## src/rtl/mcpu_ram_arbiter_if.sv

```systemverilog
// Bus bundle between the two CPU ports, the arbiter and the
// single-port RAM controller.
interface mcpu_ram_arbiter_if #(
   parameter int WORD_SIZE  = 16,
   parameter int ADDR_WIDTH = 8
);
   logic                  i_req;
   logic [ADDR_WIDTH-1:0] i_addr;
   logic                  i_ack;
   logic [WORD_SIZE-1:0]  i_rdata;

   logic                  d_req;
   logic                  d_we;
   logic [ADDR_WIDTH-1:0] d_addr;
   logic [WORD_SIZE-1:0]  d_wdata;
   logic                  d_ack;
   logic [WORD_SIZE-1:0]  d_rdata;

   logic                  ram_we;
   logic                  ram_re;
   logic [ADDR_WIDTH-1:0] ram_addr;
   logic [WORD_SIZE-1:0]  ram_wdata;
   logic [WORD_SIZE-1:0]  ram_rdata;

   logic                  busy;

   modport slave (
      input  i_req, i_addr,
      input  d_req, d_we, d_addr, d_wdata,
      input  ram_rdata,
      output i_ack, i_rdata,
      output d_ack, d_rdata,
      output ram_we, ram_re, ram_addr, ram_wdata,
      output busy
   );

   modport master (
      output i_req, i_addr,
      output d_req, d_we, d_addr, d_wdata,
      output ram_rdata,
      input  i_ack, i_rdata,
      input  d_ack, d_rdata,
      input  ram_we, ram_re, ram_addr, ram_wdata,
      input  busy
   );
endinterface

```

## src/rtl/mcpu_ram_arbiter.sv

```systemverilog
// Round-robin arbiter sharing one single-port RAM between the
// instruction-fetch port and the data port; 3 cycles per access.
module mcpu_ram_arbiter #(
   parameter int WORD_SIZE  = 16,
   parameter int ADDR_WIDTH = 8
) (
   input logic              clk,
   input logic              rst_n,
   mcpu_ram_arbiter_if.slave bus
);
   typedef enum logic [1:0] {
      IDLE,
      ISSUE,
      RESP
   } state_t;

   typedef enum logic {
      OWN_I,
      OWN_D
   } owner_t;

   state_t state;
   owner_t owner;
   owner_t last_owner;
   logic   grant_d;

   // On a tie the port that did not win last time gets the grant.
   assign grant_d = bus.d_req &&
                    (!bus.i_req || last_owner == OWN_I);

   always_ff @(posedge clk or negedge rst_n) begin
      if (!rst_n) begin
         state         <= IDLE;
         owner         <= OWN_I;
         last_owner    <= OWN_I;
         bus.ram_we    <= 1'b0;
         bus.ram_re    <= 1'b0;
         bus.ram_addr  <= {ADDR_WIDTH{1'b0}};
         bus.ram_wdata <= {WORD_SIZE{1'b0}};
         bus.i_ack     <= 1'b0;
         bus.d_ack     <= 1'b0;
         bus.i_rdata   <= {WORD_SIZE{1'b0}};
         bus.d_rdata   <= {WORD_SIZE{1'b0}};
         bus.busy      <= 1'b0;
      end else begin
         unique case (state)
            IDLE: begin
               if (bus.i_req || bus.d_req) begin
                  owner      <= grant_d ? OWN_D : OWN_I;
                  last_owner <= grant_d ? OWN_D : OWN_I;
                  if (grant_d) begin
                     bus.ram_addr  <= bus.d_addr;
                     bus.ram_wdata <= bus.d_wdata;
                  end else begin
                     bus.ram_addr  <= bus.i_addr;
                  end
                  bus.ram_we <= grant_d && bus.d_we;
                  bus.ram_re <= !(grant_d && bus.d_we);
                  bus.busy   <= 1'b1;
                  state      <= ISSUE;
               end
            end
            ISSUE: begin
               bus.ram_we <= 1'b0;
               bus.ram_re <= 1'b0;
               if (owner == OWN_D) begin
                  bus.d_ack <= 1'b1;
                  if (bus.ram_re)
                     bus.d_rdata <= bus.ram_rdata;
               end else begin
                  bus.i_ack <= 1'b1;
                  if (bus.ram_re)
                     bus.i_rdata <= bus.ram_rdata;
               end
               state <= RESP;
            end
            RESP: begin
               bus.i_ack <= 1'b0;
               bus.d_ack <= 1'b0;
               bus.busy  <= 1'b0;
               state     <= IDLE;
            end
            default: state <= IDLE;
         endcase
      end
   end
endmodule

```

## src/flat_wrapper.sv

```systemverilog
// flat-port wrapper written by rule: the top's interface ports become plain ports
module mcpu_ram_arbiter_flat 
#(
   parameter int WORD_SIZE  = 16,
   parameter int ADDR_WIDTH = 8
)
  (clk, rst_n, bus_i_req, bus_i_addr, bus_d_req, bus_d_we, bus_d_addr, bus_d_wdata, bus_ram_rdata, bus_i_ack, bus_i_rdata, bus_d_ack, bus_d_rdata, bus_ram_we, bus_ram_re, bus_ram_addr, bus_ram_wdata, bus_busy);
  mcpu_ram_arbiter_if #(.WORD_SIZE(WORD_SIZE), .ADDR_WIDTH(ADDR_WIDTH)) bus_i ();
  input logic clk;
  input logic rst_n;
  input wire logic [$bits(bus_i.i_req)-1:0] bus_i_req;
  input wire logic [$bits(bus_i.i_addr)-1:0] bus_i_addr;
  input wire logic [$bits(bus_i.d_req)-1:0] bus_d_req;
  input wire logic [$bits(bus_i.d_we)-1:0] bus_d_we;
  input wire logic [$bits(bus_i.d_addr)-1:0] bus_d_addr;
  input wire logic [$bits(bus_i.d_wdata)-1:0] bus_d_wdata;
  input wire logic [$bits(bus_i.ram_rdata)-1:0] bus_ram_rdata;
  output wire logic [$bits(bus_i.i_ack)-1:0] bus_i_ack;
  output wire logic [$bits(bus_i.i_rdata)-1:0] bus_i_rdata;
  output wire logic [$bits(bus_i.d_ack)-1:0] bus_d_ack;
  output wire logic [$bits(bus_i.d_rdata)-1:0] bus_d_rdata;
  output wire logic [$bits(bus_i.ram_we)-1:0] bus_ram_we;
  output wire logic [$bits(bus_i.ram_re)-1:0] bus_ram_re;
  output wire logic [$bits(bus_i.ram_addr)-1:0] bus_ram_addr;
  output wire logic [$bits(bus_i.ram_wdata)-1:0] bus_ram_wdata;
  output wire logic [$bits(bus_i.busy)-1:0] bus_busy;
  assign bus_i.i_req = bus_i_req;
  assign bus_i.i_addr = bus_i_addr;
  assign bus_i.d_req = bus_d_req;
  assign bus_i.d_we = bus_d_we;
  assign bus_i.d_addr = bus_d_addr;
  assign bus_i.d_wdata = bus_d_wdata;
  assign bus_i.ram_rdata = bus_ram_rdata;
  assign bus_i_ack = bus_i.i_ack;
  assign bus_i_rdata = bus_i.i_rdata;
  assign bus_d_ack = bus_i.d_ack;
  assign bus_d_rdata = bus_i.d_rdata;
  assign bus_ram_we = bus_i.ram_we;
  assign bus_ram_re = bus_i.ram_re;
  assign bus_ram_addr = bus_i.ram_addr;
  assign bus_ram_wdata = bus_i.ram_wdata;
  assign bus_busy = bus_i.busy;
  mcpu_ram_arbiter #(.WORD_SIZE(WORD_SIZE), .ADDR_WIDTH(ADDR_WIDTH)) u_core (.clk(clk), .rst_n(rst_n), .bus(bus_i));
endmodule
```

## config.mk

```make
export PLATFORM = asap7
export DESIGN_NAME = mcpu_ram_arbiter_flat
export DESIGN_NICKNAME = d
export VERILOG_FILES = /design/src/rtl/mcpu_ram_arbiter_if.sv /design/src/rtl/mcpu_ram_arbiter.sv /design/src/flat_wrapper.sv
export SDC_FILE = /design/constraint.sdc
export NUM_CORES = 1
export LEC_CHECK = 0
export BUFFER_PORTS_ARGS = -buffer_cell BUFx2_ASAP7_75t_R
export CORE_AREA = 1 1 10.6 12.7
export CORNER = TC
export CTS_CLUSTER_DIAMETER = 25
export DETAILED_ROUTE_END_ITERATION = 16
export DIE_AREA = 0 0 11.6 13.7
export PLACE_DENSITY = 0.73
export SYNTH_ARGS = -nofsm -noshare
export SYNTH_HDL_FRONTEND = slang
export SYNTH_SLANG_ARGS = --single-unit
```

## constraint.sdc

```tcl
# times in ps, capacitances in fF
create_clock -name clk -period 570 [get_ports clk]
set_input_delay 57 -clock clk [delete_from_list [all_inputs] [get_ports clk]]
set_output_delay 57 -clock clk [all_outputs]
set_load 5 [all_outputs]
```

# Yosys cells after proc, flatten, opt, wreduce, memory -nomap -nowiden
# Cells that the tools add are included.
[classes]
eq_ne = 5
muxes = 14
bitwise_logic = 1
reduce_logical = 18
[ops]
columns = ["operator", "n"]
rows = [
  ["$pmux 1 s2", 5],
  ["$reduce_and 2->1", 5],
  ["$reduce_and 3->1", 3],
  ["$mux 8", 1],
  ["$mux 1", 6],
  ["$reduce_bool 2->1", 3],
  ["$ne 2x1->1 const B", 2],
  ["$pmux 2 s2", 1],
  ["$eq 2x1->1 const B", 1],
  ["$eq 2x2->1 const B", 1],
  ["$logic_and 1x1->1", 2],
  ["$logic_not 1->1", 2],
  ["$logic_not 2->1", 1],
  ["$logic_or 1x1->1", 2],
  ["$mux 2", 1],
  ["$ne 2x2->1 const B", 1],
  ["$not 1->1", 1],
]
[totals]
regBits = 64
in_bits = 53
output_inout_bits = 61

# Longest topological paths before layout
# Gate-level depths: netlist (run 1).
[depth]
depth_word = 7
depth_mapped = 7
depth_no_buf = 4

# Least setup slack after synthesis (run 1)
# No wires, ideal clock.
[synth_timing]
path_type = "register to register"
start = "reg u_core.owner"
end = "reg u_core.bus.i_rdata[10] (netlist name)"
t_arrival_ps = 206.7
required_ps = 551.2
slack_ps = 344.5
stages_incl_launch_ff = 6
period_less_slack_ps = 225.5
path_cell_list = "DFFASRHQNx1 -> INVx2 -> OR4x2 -> BUFx6f -> NAND2x1 -> OA21x2"
[synth_via]
elab_chain_len = 2
[synth_lines]
columns = ["element", "line_no", "text"]
rows = [
  ["start: declaration", "mcpu_ram_arbiter.sv:23", "owner_t owner;"],
  ["start signal: assignment", "mcpu_ram_arbiter.sv:49", "owner <= grant_d ? OWN_D : OWN_I;"],
  ["$not 1->1 (no source line)", "n/a", ""],
  ["$reduce_and 3->1 (no source line)", "n/a", ""],
]
# Every way passes these cells.
# A chain may end at the register's enable or synchronous reset.

# Final worst setup path (run 1)
[layout_timing]
start = "reg u_core.owner"
end = "reg u_core.bus.i_rdata[2] (netlist name)"
[layout_via]
elab_chain_len = 2
[layout_lines]
columns = ["element"]
rows = [
  ["$not 1->1 (no source line)"],
  ["$reduce_and 3->1 (no source line)"],
]
# Every way passes these cells.

==> run_results.csv, run 1 <==
group,metric,value,unit
power_and_ir_drop,p_per_area,13800,mW/mm^2
layout,ff_latch_area,24.3,sq um
timing,rsz0062_at_grt,"no",
global_route,grt_pass1_vias,2994,
power_and_ir_drop,p_leak,34.6,nW
synth,synthSimpleGateAreaFrac,12.7,%
layout,fill_cells,612,
cts,cts_made_buffers,9,
floorplan,fp-row-count,43,
floorplan,start_util,38.4,%
timing,timing.slew.headroom,27.7,%
power_and_ir_drop,p_sw_share,41.0,%
routing,ant_nets,0,
synth,synthAdderAreaFrac,0,%
power_and_ir_drop,pwr-share-comb,51.8,%
timing,setup_viol,0,
cts,worst_setup_hold_path_clk_slew,19,ps
cts,cts_tree,"done",
floorplan,die_h,13.7,um
timing,worst_pin_slew,231,ps
floorplan,io_pins,114,
critical_path,regToRegStartpoint,"u_core.owner",
cts,cts.sinks,64,
routing,dr.pass1.iters,4,
synth,synth-compound-area-share,19.8,%
layout,drive_above_1_share,43.8,%
layout,finish.utilization,50.7,%
timing,clock_skew,3.00,ps
global_route,grt_pass1_wl,1340,um
synth,synth_seq_cells,64,
hold_path,hold_start,"bus_d_wdata[7]",
timing,fin_setup_tns,0,ps
timing,hold_viol,0,
layout,n_antenna_cell,0,
layout,nNetsFinal,513,
critical_path,arrival,321,ps
critical_path,crit_path_max_incr_delay,102,ps
critical_path,cp_slowest_cell,"OR4x2",
timing,slew_viol_final,0,
critical_path,path_cells,"INVx2, OR4x2, NAND2x1, OA21x2",
cts,cts_hold_buf,0,
placed_design,gp_congestion,0.539,
critical_path,critPathCaptureType,"flip-flop",
power_and_ir_drop,pwr-share-seq,36.4,%
synth,synthesis.area,42.6,sq um
synth,synth_comb_area_leader,"compound AO/OA/AOI/OAI gates",
synth,ys_seq_area_share,57.0,%
critical_path,critPathLaunch,"u_core.owner",
power_and_ir_drop,peakVddDrop,0.00434,V
power_and_ir_drop,clockPowerShare,11.7,%
floorplan,coreArea,111,sq um
routing,num_vias,3004,
timing,setup_ws,292,ps
placed_design,io_buffers,113,
critical_path,required,613,ps
routing,first_iter_violations,50,
routing,routed_wl,821,um
synth,syn_inst,285,
synth,ys_warn_count,1,
cts,post-cts-setup-buffers,0,
global_route,grtUsageTotal,6.55,%
floorplan,die_area,159,sq um
cts,ctsLongestPathBuffers,2,
placed_design,dpl.hpwl,624,um
cts,cts_root_buf,"BUFx4",
routing,drc,0,
global_route,gr-total-overflow,0,
power_and_ir_drop,p_int,458,uW
hold_path,min_path_type,"primary input to flip-flop",
cts,insertion_delay,60,ps
synth,synth-xor-area-share,0,%
timing,period_share,48.8,%
layout,multi_input_area,13.8,sq um
routing,wl_per_cell,1.50,um
run,cap_viol_max_count,0,
placed_design,post-place-ws,293,ps
critical_path,worst-path-max-fanout,32,
routing,viasPerCell,5.47,
global_route,grt_max_degree,65,
cts,post_cts_resize_count,0,
cts,htreeDepth,3,
critical_path,cp-start-kind,"flip-flop",
timing,clock.fmax,3590,MHz
floorplan,die_w,11.6,um
power_and_ir_drop,p_sw,319,uW
layout,area_growth,32.2,%
critical_path,critPathKind,"flip-flop to flip-flop",
synth,ys_types,20,
outcome,outcome,"completed",
timing,period_needed,278,ps
synth,synth_area_per_cell,0.149,sq um
[path summary, 6_finish.rpt]
| path | end | slack (ps) | cells after the start |
|---|---|---|---|
| setup / recovery | u_core.bus.i_rdata[2] | 292 | 4 |
| hold / removal | u_core.bus.ram_wdata[7] | 18 | 2 |
| setup reg to reg | u_core.bus.i_rdata[2] | 292 | 4 |
| hold reg to reg | u_core.bus.ram_we | 68 | 2 |
| max in group asynchronous | u_core.bus.i_rdata[4] | 470 | 2 |
| min in group asynchronous | u_core.bus.ram_we | 29 | 2 |
[cells in the mapped netlist (all sizes together)]
cell	number	area [sq um]
INV	67	2.97
DFFASRHQN	64	24.3
OA21	51	5.21
NAND2	49	4.29
AO21	14	1.22
BUF	13	1.47
AND2	9	0.787
OA22	8	1.17
OAI21	2	0.233
OR4	2	0.233
AO211	1	0.233
AO22	1	0.131
AO32	1	0.117
AOI21	1	0.117
OR2	1	0.0875
TIEHI	1	0.0437
[cells by family after synthesis]
family / Yosys count
other: 1
DFF: 64
buffers and inverters: 80
and+or+nand+nor: 61
AOI/OAI and AO/OA: 79
[sequential cells by signal, summed over array words and instances, names as in the netlist]
name and count:
u_core.bus.busy 1, u_core.bus.ram_re 1, u_core.state 2, u_core.bus.ram_we 1, u_core.owner 1, u_core.bus.d_rdata 16
u_core.bus.i_rdata 16, u_core.bus.ram_wdata 16, u_core.bus.i_ack 1, u_core.bus.ram_addr 8, u_core.bus.d_ack 1
[critical path, delay by kind of cell, from the launching register on]
kind / cells / cell delay [ps]
AO/OA/AOI/OAI: 1 / 26
buffers and inverters: 1 / 20
flip-flops: 1 / 78
AND/OR/NAND/NOR: 2 / 131
[routing by layer]
layer	vias up	global-route usage (%)	routed length [um]
M7	-	0	0
M6	0	0	0
M5	0	5.11	75
M4	75	2.66	87
M3	191	11.5	367
M2	1582	13.5	290
M1	1156	-	-
[final cells by class]
class	count	share of cell area, %
clock buffers	14	2.82
inverters	67	5.28
multi-input cells	140	24.6
flip-flops and latches	64	43.1
well taps	86	4.46
tie cells	64	4.97
repair buffers	114	14.8
[through the flow]
step | cell area, sq um | hold WS (ps) | std cells | total power, mW
after floorplan | 45.3 | 35.8 | 348 | 0.603
after global placement | 54.7 | 68.0 | 535 | 0.687
after detailed placement | 54.7 | 69.6 | 535 | 0.692
after CTS | 56.3 | 16.5 | 549 | 0.783
after global routing | 56.3 | 14.2 | 549 | 0.805
final | 56.3 | 18.4 | 549 | 0.777
[power by group through the flow]
stage          logic [mW]  clock network [mW]  registers [mW]
2_1_floorplan       0.324                   0           0.279
3_3_place_gp        0.401                   0           0.287
3_5_place_dp        0.406                   0           0.286
4_1_cts             0.406              0.0930           0.284
5_1_grt             0.421              0.0971           0.288
6_report            0.403              0.0911           0.283
[cell usage in the layout, fill, tap and decap left out]
master | Yosys | final
AND2x2 | 9 | 9
AO211x2 | 1 | 1
AO21x1 | 14 | 14
AO22x1 | 1 | 1
AO32x1 | 1 | 1
AOI21x1 | 1 | 1
BUFx2 | 3 | 115
BUFx3 | 3 | 1
BUFx4 | 0 | 9
BUFx8 | 0 | 3
DFFASRHQNx1 | 64 | 64
INVx1 | 64 | 64
INVx2 | 3 | 3
NAND2x1 | 49 | 49
OA21x2 | 51 | 51
OA22x2 | 8 | 8
OAI21x1 | 2 | 2
OR2x2 | 1 | 1
OR4x2 | 2 | 2
TIEHIx1 | 1 | 64
Note: power is estimated with default switching activity, not from simulation.
==> run 2: changes to the inputs <==
--- a/config.mk
+++ b/config.mk
@@ -11,7 +11,7 @@
 export CTS_CLUSTER_DIAMETER = 25
 export DETAILED_ROUTE_END_ITERATION = 16
 export DIE_AREA = 0 0 11.6 13.7
-export PLACE_DENSITY = 0.73
+export PLACE_DENSITY = 0.75
 export SYNTH_ARGS = -nofsm -noshare
 export SYNTH_HDL_FRONTEND = slang
 export SYNTH_SLANG_ARGS = --single-unit
==> constraint.sdc (replaced) <==
# times in ps, capacitances in fF
create_clock -name clk -period 253 [get_ports clk]
set_input_delay 25.3 -clock clk [delete_from_list [all_inputs] [get_ports clk]]
set_output_delay 25.3 -clock clk [all_outputs]
set_load 5 [all_outputs]
==> run 2 against run 1 <==
Combinational power is 130% higher. Clock-buffer cell count rose by 1. Critical path depth up 1. Utilization rose by 4.1 points. First-iteration DRC count is 22% higher. Sequential power is 120% higher. Worst hold slack worse by 15 ps. Clock skew down 0.11 ps. Final area up 8.1%. Via count increased by 8.7%. Power is 130% higher. Critical endpoint is now u_core.bus.i_rdata[11].
==> run_results.csv, run 2 (synthesis results as in run 1) <==
group,metric,value,unit
outcome,outcome,"completed",
routing,first_iter_violations,61,
layout,fin_area,60.9,sq um
critical_path,required,297,ps
critical_path,arrival,280,ps
placed_design,dpl.hpwl,651,um
placed_design,post-place-ws,24.4,ps
cts,insertion_delay,60,ps
placed_design,gp_congestion,0.543,
floorplan,io_pins,114,
global_route,grtUsageTotal,7.05,%
timing,hold_viol,0,
routing,routed_wl,890,um
power_and_ir_drop,peakVddDrop,0.0102,V
layout,fill_cells,591,
timing,fin_setup_tns,0,ps
timing,whs,3.60,ps
layout,n_antenna_cell,0,
power_and_ir_drop,p_per_area,29800,mW/mm^2
timing,timing.slew.headroom,70.6,%
cts,htreeDepth,3,
routing,drc,0,
floorplan,start_util,38.4,%
global_route,grt_pass1_wl,1450,um
floorplan,die_h,13.7,um
placed_design,dp.cells,542,
cts,cts.sinks,64,
routing,viasPerCell,5.40,
placed_design,io_buffers,113,
layout,drive_above_1_share,49.9,%
floorplan,coreArea,111,sq um
global_route,grt_pass1_vias,3195,
floorplan,fp-row-count,43,
critical_path,cp-start-kind,"flip-flop",
cts,ctsLongestPathBuffers,2,
cts,worst_setup_hold_path_clk_slew,20,ps
placed_design,place_area,55.5,sq um
layout,layout_common_cells,"162 x BUFx2, 64 x INVx1, 64 x DFFASRHQNx1, 64 x TIEHIx1, 51 x OA21x2",
layout,fin_cells,605,
routing,dr.pass1.iters,2,
routing,wl_m3,435,um
routing,ant_nets,0,
power_and_ir_drop,total_power,1.81,mW
global_route,gr-total-overflow,0,
cts,cts_made_buffers,9,
run,cap_viol_max_count,0,
timing,period_needed,236,ps
power_and_ir_drop,p_leak,40.0,nW
timing,setup_ws,16.6,ps
timing,slew_viol_final,0,
routing,num_vias,3265,
cts,cts_root_buf,"BUFx4",
layout,multi_input_area,13.8,sq um
routing,dr_wl_m4,89,um
floorplan,die_area,159,sq um
floorplan,die_w,11.6,um
cts,cts_tree,"done",
critical_path,critPathCaptureType,"flip-flop",
critical_path,worst-path-max-fanout,32,
hold_path,min_path_type,"primary input to flip-flop",
critical_path,critPathKind,"flip-flop to flip-flop",
cts,post-cts-setup-buffers,0,
timing,clock.fmax,4230,MHz
layout,layout_commonest_cell,"BUFx2",
timing,clock_skew,2.89,ps
layout,nNetsFinal,567,
layout,ff_latch_area,24.3,sq um
layout,finish.utilization,54.8,%
layout,reg_top3,"u_core.bus.d_rdata: 16 flops, u_core.bus.i_rdata: 16 flops, u_core.bus.ram_wdata: 16 flops",
timing,period_share,93.5,%
timing,rsz0062_at_grt,"no",
timing,worst_pin_slew,94.0,ps
routing,wl_per_cell,1.47,um
timing,setup_viol,0,
layout,area_growth,42.9,%
global_route,grt_max_degree,49,
routing,wl_m2,306,um
==> run 2: cell count changes in the layout (fill, tap and decap cells not counted), sizes merged <==
cell and delta:
INV +1, BUF +55
==> run 2: worst paths after layout <==
kind,from,endpoint,slack (ps),depth (start not counted)
max reg2reg,u_core.owner,u_core.bus.i_rdata[11],17,5
max in group asynchronous,rst_n,u_core.bus.i_rdata[12],207,4
max,u_core.owner,u_core.bus.i_rdata[11],17,5
min in group asynchronous,rst_n,u_core.bus.busy,8,4
min reg2reg,u_core.bus.ram_we,u_core.bus.ram_we,68,2
min,bus_d_wdata[15],u_core.bus.ram_wdata[15],4,3
==> run 2: where the power goes <==
| part | internal (mW) | switching (mW) | total (mW) |
|---|---|---|---|
| clock | 0.132 | 0.102 | 0.234 |
| combinational | 0.414 | 0.532 | 0.946 |
| sequential | 0.532 | 0.102 | 0.633 |
==> run 2: critical path: stages (launching register included) <==
cell         delay [ps]
DFFASRHQNx1          69
INVx2                17
OR4x2                47
BUFx6f               29
NAND2x1              21
OA21x2               24
==> run 2: per-layer routing <==
| metal | up-vias | share of wire (%) | global-route usage (%) |
|---|---|---|---|
| M7 | - | 0 | 0 |
| M6 | 0 | 0 | 0 |
| M5 | 0 | 6.6 | 4.02 |
| M4 | 70 | 10 | 2.84 |
| M3 | 211 | 49 | 13.5 |
| M2 | 1718 | 34 | 14.6 |
| M1 | 1266 | - | - |
==> run 2: area by class of cell <==
type | instances | share of cell area [%]
clock buffer | 15 | 2.99
clock inverter | 1 | 0.120
inverter | 67 | 4.89
multi-input combinational | 140 | 22.7
sequential | 64 | 39.9
tap | 86 | 4.12
tie | 64 | 4.60
timing repair buffer | 168 | 20.7
==> run 2: timing repair <==
item                      in CTS  in global routing
hold buffers                  35                 12
hold endpoints to repair      66                 17
resized for setup              0                  0
==> run 3: changes to the inputs <==
--- a/config.mk
+++ b/config.mk
@@ -11,6 +11,7 @@
 export CTS_CLUSTER_DIAMETER = 25
 export DETAILED_ROUTE_END_ITERATION = 16
 export DIE_AREA = 0 0 11.6 13.7
+export MAX_ROUTING_LAYER = M5
 export PLACE_DENSITY = 0.75
 export SYNTH_ARGS = -nofsm -noshare
 export SYNTH_HDL_FRONTEND = slang
==> run 3 against run 2 <==
Worst hold slack better by 0.38 ps. Non-clock buffer count decreased by 7. Clock skew grew 1.1 ps. Register-to-register slack is essentially flat. Setup slack lost 0.46 ps. Via count down 2.2%. Clock-buffer cell count is the same. Fmax fell by 0.20%.
==> run_results.csv, run 3 (synthesis results as in run 1) <==
group,metric,value,unit
outcome,outcome,"completed",
routing,viasPerCell,5.35,
floorplan,coreArea,111,sq um
routing,dr.pass1.iters,4,
critical_path,cp_slowest_cell,"DFFASRHQNx1",
layout,drive_above_1_share,49.1,%
routing,first_iter_violations,93,
routing,drc,0,
routing,ant_nets,0,
routing,wl_m2,323,um
floorplan,die_h,13.7,um
cts,cts_tree,"done",
global_route,grt_pass1_vias,3203,
timing,fin_setup_tns,0,ps
power_and_ir_drop,p_per_area,29600,mW/mm^2
floorplan,fp-row-count,43,
cts,ctsLongestPathBuffers,2,
timing,setup_viol,0,
layout,layout_common_cells,"157 x BUFx2, 64 x INVx1, 64 x DFFASRHQNx1, 64 x TIEHIx1, 51 x OA21x2",
floorplan,die_w,11.6,um
critical_path,required,308,ps
routing,wl_per_cell,1.51,um
timing,setup_ws,16.1,ps
cts,cts_root_buf,"BUFx4",
cts,insertion_delay,61,ps
timing,clock.fmax,4220,MHz
global_route,grt_max_degree,65,
floorplan,io_pins,114,
layout,layout_commonest_cell,"BUFx2",
placed_design,gp_congestion,0.611,
timing,hold_viol,0,
timing,period_share,93.6,%
global_route,grt_pass1_wl,1480,um
run,cap_viol_max_count,0,
layout,n_antenna_cell,0,
cts,cts_made_buffers,9,
floorplan,die_area,159,sq um
timing,worst_pin_slew,129,ps
critical_path,critPathTopFamily,"compound AO/OA/AOI/OAI gates",
hold_path,min_path_type,"primary input to flip-flop",
power_and_ir_drop,peakVddDrop,0.0104,V
routing,num_vias,3192,
global_route,gr-total-overflow,0,
critical_path,arrival,292,ps
critical_path,worst-path-buf-inv,1,
placed_design,dpl.hpwl,663,um
timing,period_needed,237,ps
cts,post-cts-setup-buffers,0,
layout,reg_top3,"u_core.bus.d_rdata: 16 flops, u_core.bus.i_rdata: 16 flops, u_core.bus.ram_wdata: 16 flops",
timing,rsz0062_at_grt,"no",
critical_path,critPathCaptureType,"flip-flop",
critical_path,critPathKind,"flip-flop to flip-flop",
layout,area_growth,41.0,%
placed_design,io_buffers,113,
global_route,grtUsageTotal,9.38,%
cts,post_cts_resize_count,0,
critical_path,path_cells,"NAND2x1, AO21x1, INVx2, AO32x1",
routing,routed_wl,900,um
cts,htreeDepth,3,
routing,wl_m3,428,um
critical_path,crit_path_max_incr_delay,76,ps
timing,clock_skew,4.04,ps
critical_path,cp-start-kind,"flip-flop",
power_and_ir_drop,p_leak,39.0,nW
placed_design,post-place-ws,22.3,ps
timing,timing.slew.headroom,59.5,%
floorplan,start_util,38.4,%
timing,slew_viol_final,0,
routing,dr_wl_m4,85,um
layout,nNetsFinal,560,
cts,cts_hold_buf,34,
cts,worst_setup_hold_path_clk_slew,21,ps
cts,cts.sinks,64,
critical_path,worst-path-max-fanout,11,
## run 3: where the power goes
part | switching, mW | internal [mW]
combinational | 0.532 | 0.412
sequential | 0.102 | 0.532
clock | 0.0953 | 0.105
total | 0.729 | 1.05
## run 3: area by class of cell
| type | count | area (sq um) |
|---|---|---|
| tap | 86 | 2.51 |
| sequential | 64 | 24.3 |
| multi-input combinational | 140 | 13.8 |
| inverter | 67 | 2.97 |
| timing repair buffer | 161 | 12.1 |
| tie | 64 | 2.80 |
| clock buffer | 15 | 1.56 |
| fill | 596 | 51.0 |
## run 3: metal layers
| layer | track usage, % | part of all wire, % |
|---|---|---|
| M7 | - | 0 |
| M6 | - | 0 |
| M5 | 4.15 | 6.9 |
| M4 | 2.61 | 9.4 |
| M3 | 13.7 | 48 |
| M2 | 15.2 | 36 |
## run 3: metrics by stage
stage	utilization (%)	instance area (sq um)	std cells	power, mW	hold WS (ps)
after floorplan	-	45.3	348	1.36	4.14
after global placement	50.0	55.5	542	1.57	52.7
after detailed placement	50.0	55.5	542	1.58	52.7
after CTS	53.7	59.6	591	1.79	0.931
after global routing	54.1	60.0	597	1.85	-0.389
final	54.1	60.0	597	1.78	3.98
## run 3: worst paths after layout
check                                             start                      end  slack [ps]  cells past startpoint
worst max-delay path                    u_core.state[0]        u_core.bus.ram_we          16                      4
min in group asynchronous                         rst_n   u_core.bus.ram_addr[4]          13                      4
worst min register to register  u_core.bus.ram_wdata[0]  u_core.bus.ram_wdata[0]          70                      2
worst min-delay path                  bus_ram_rdata[11]   u_core.bus.d_rdata[11]           4                      3
max in group asynchronous                         rst_n    u_core.bus.i_rdata[1]         194                      4
worst max register to register          u_core.state[0]        u_core.bus.ram_we          16                      4
## run 3: tightest hold or removal path, stage by stage
cell and delay (ps):
BUFx2 15, BUFx2 18, OA21x2 23
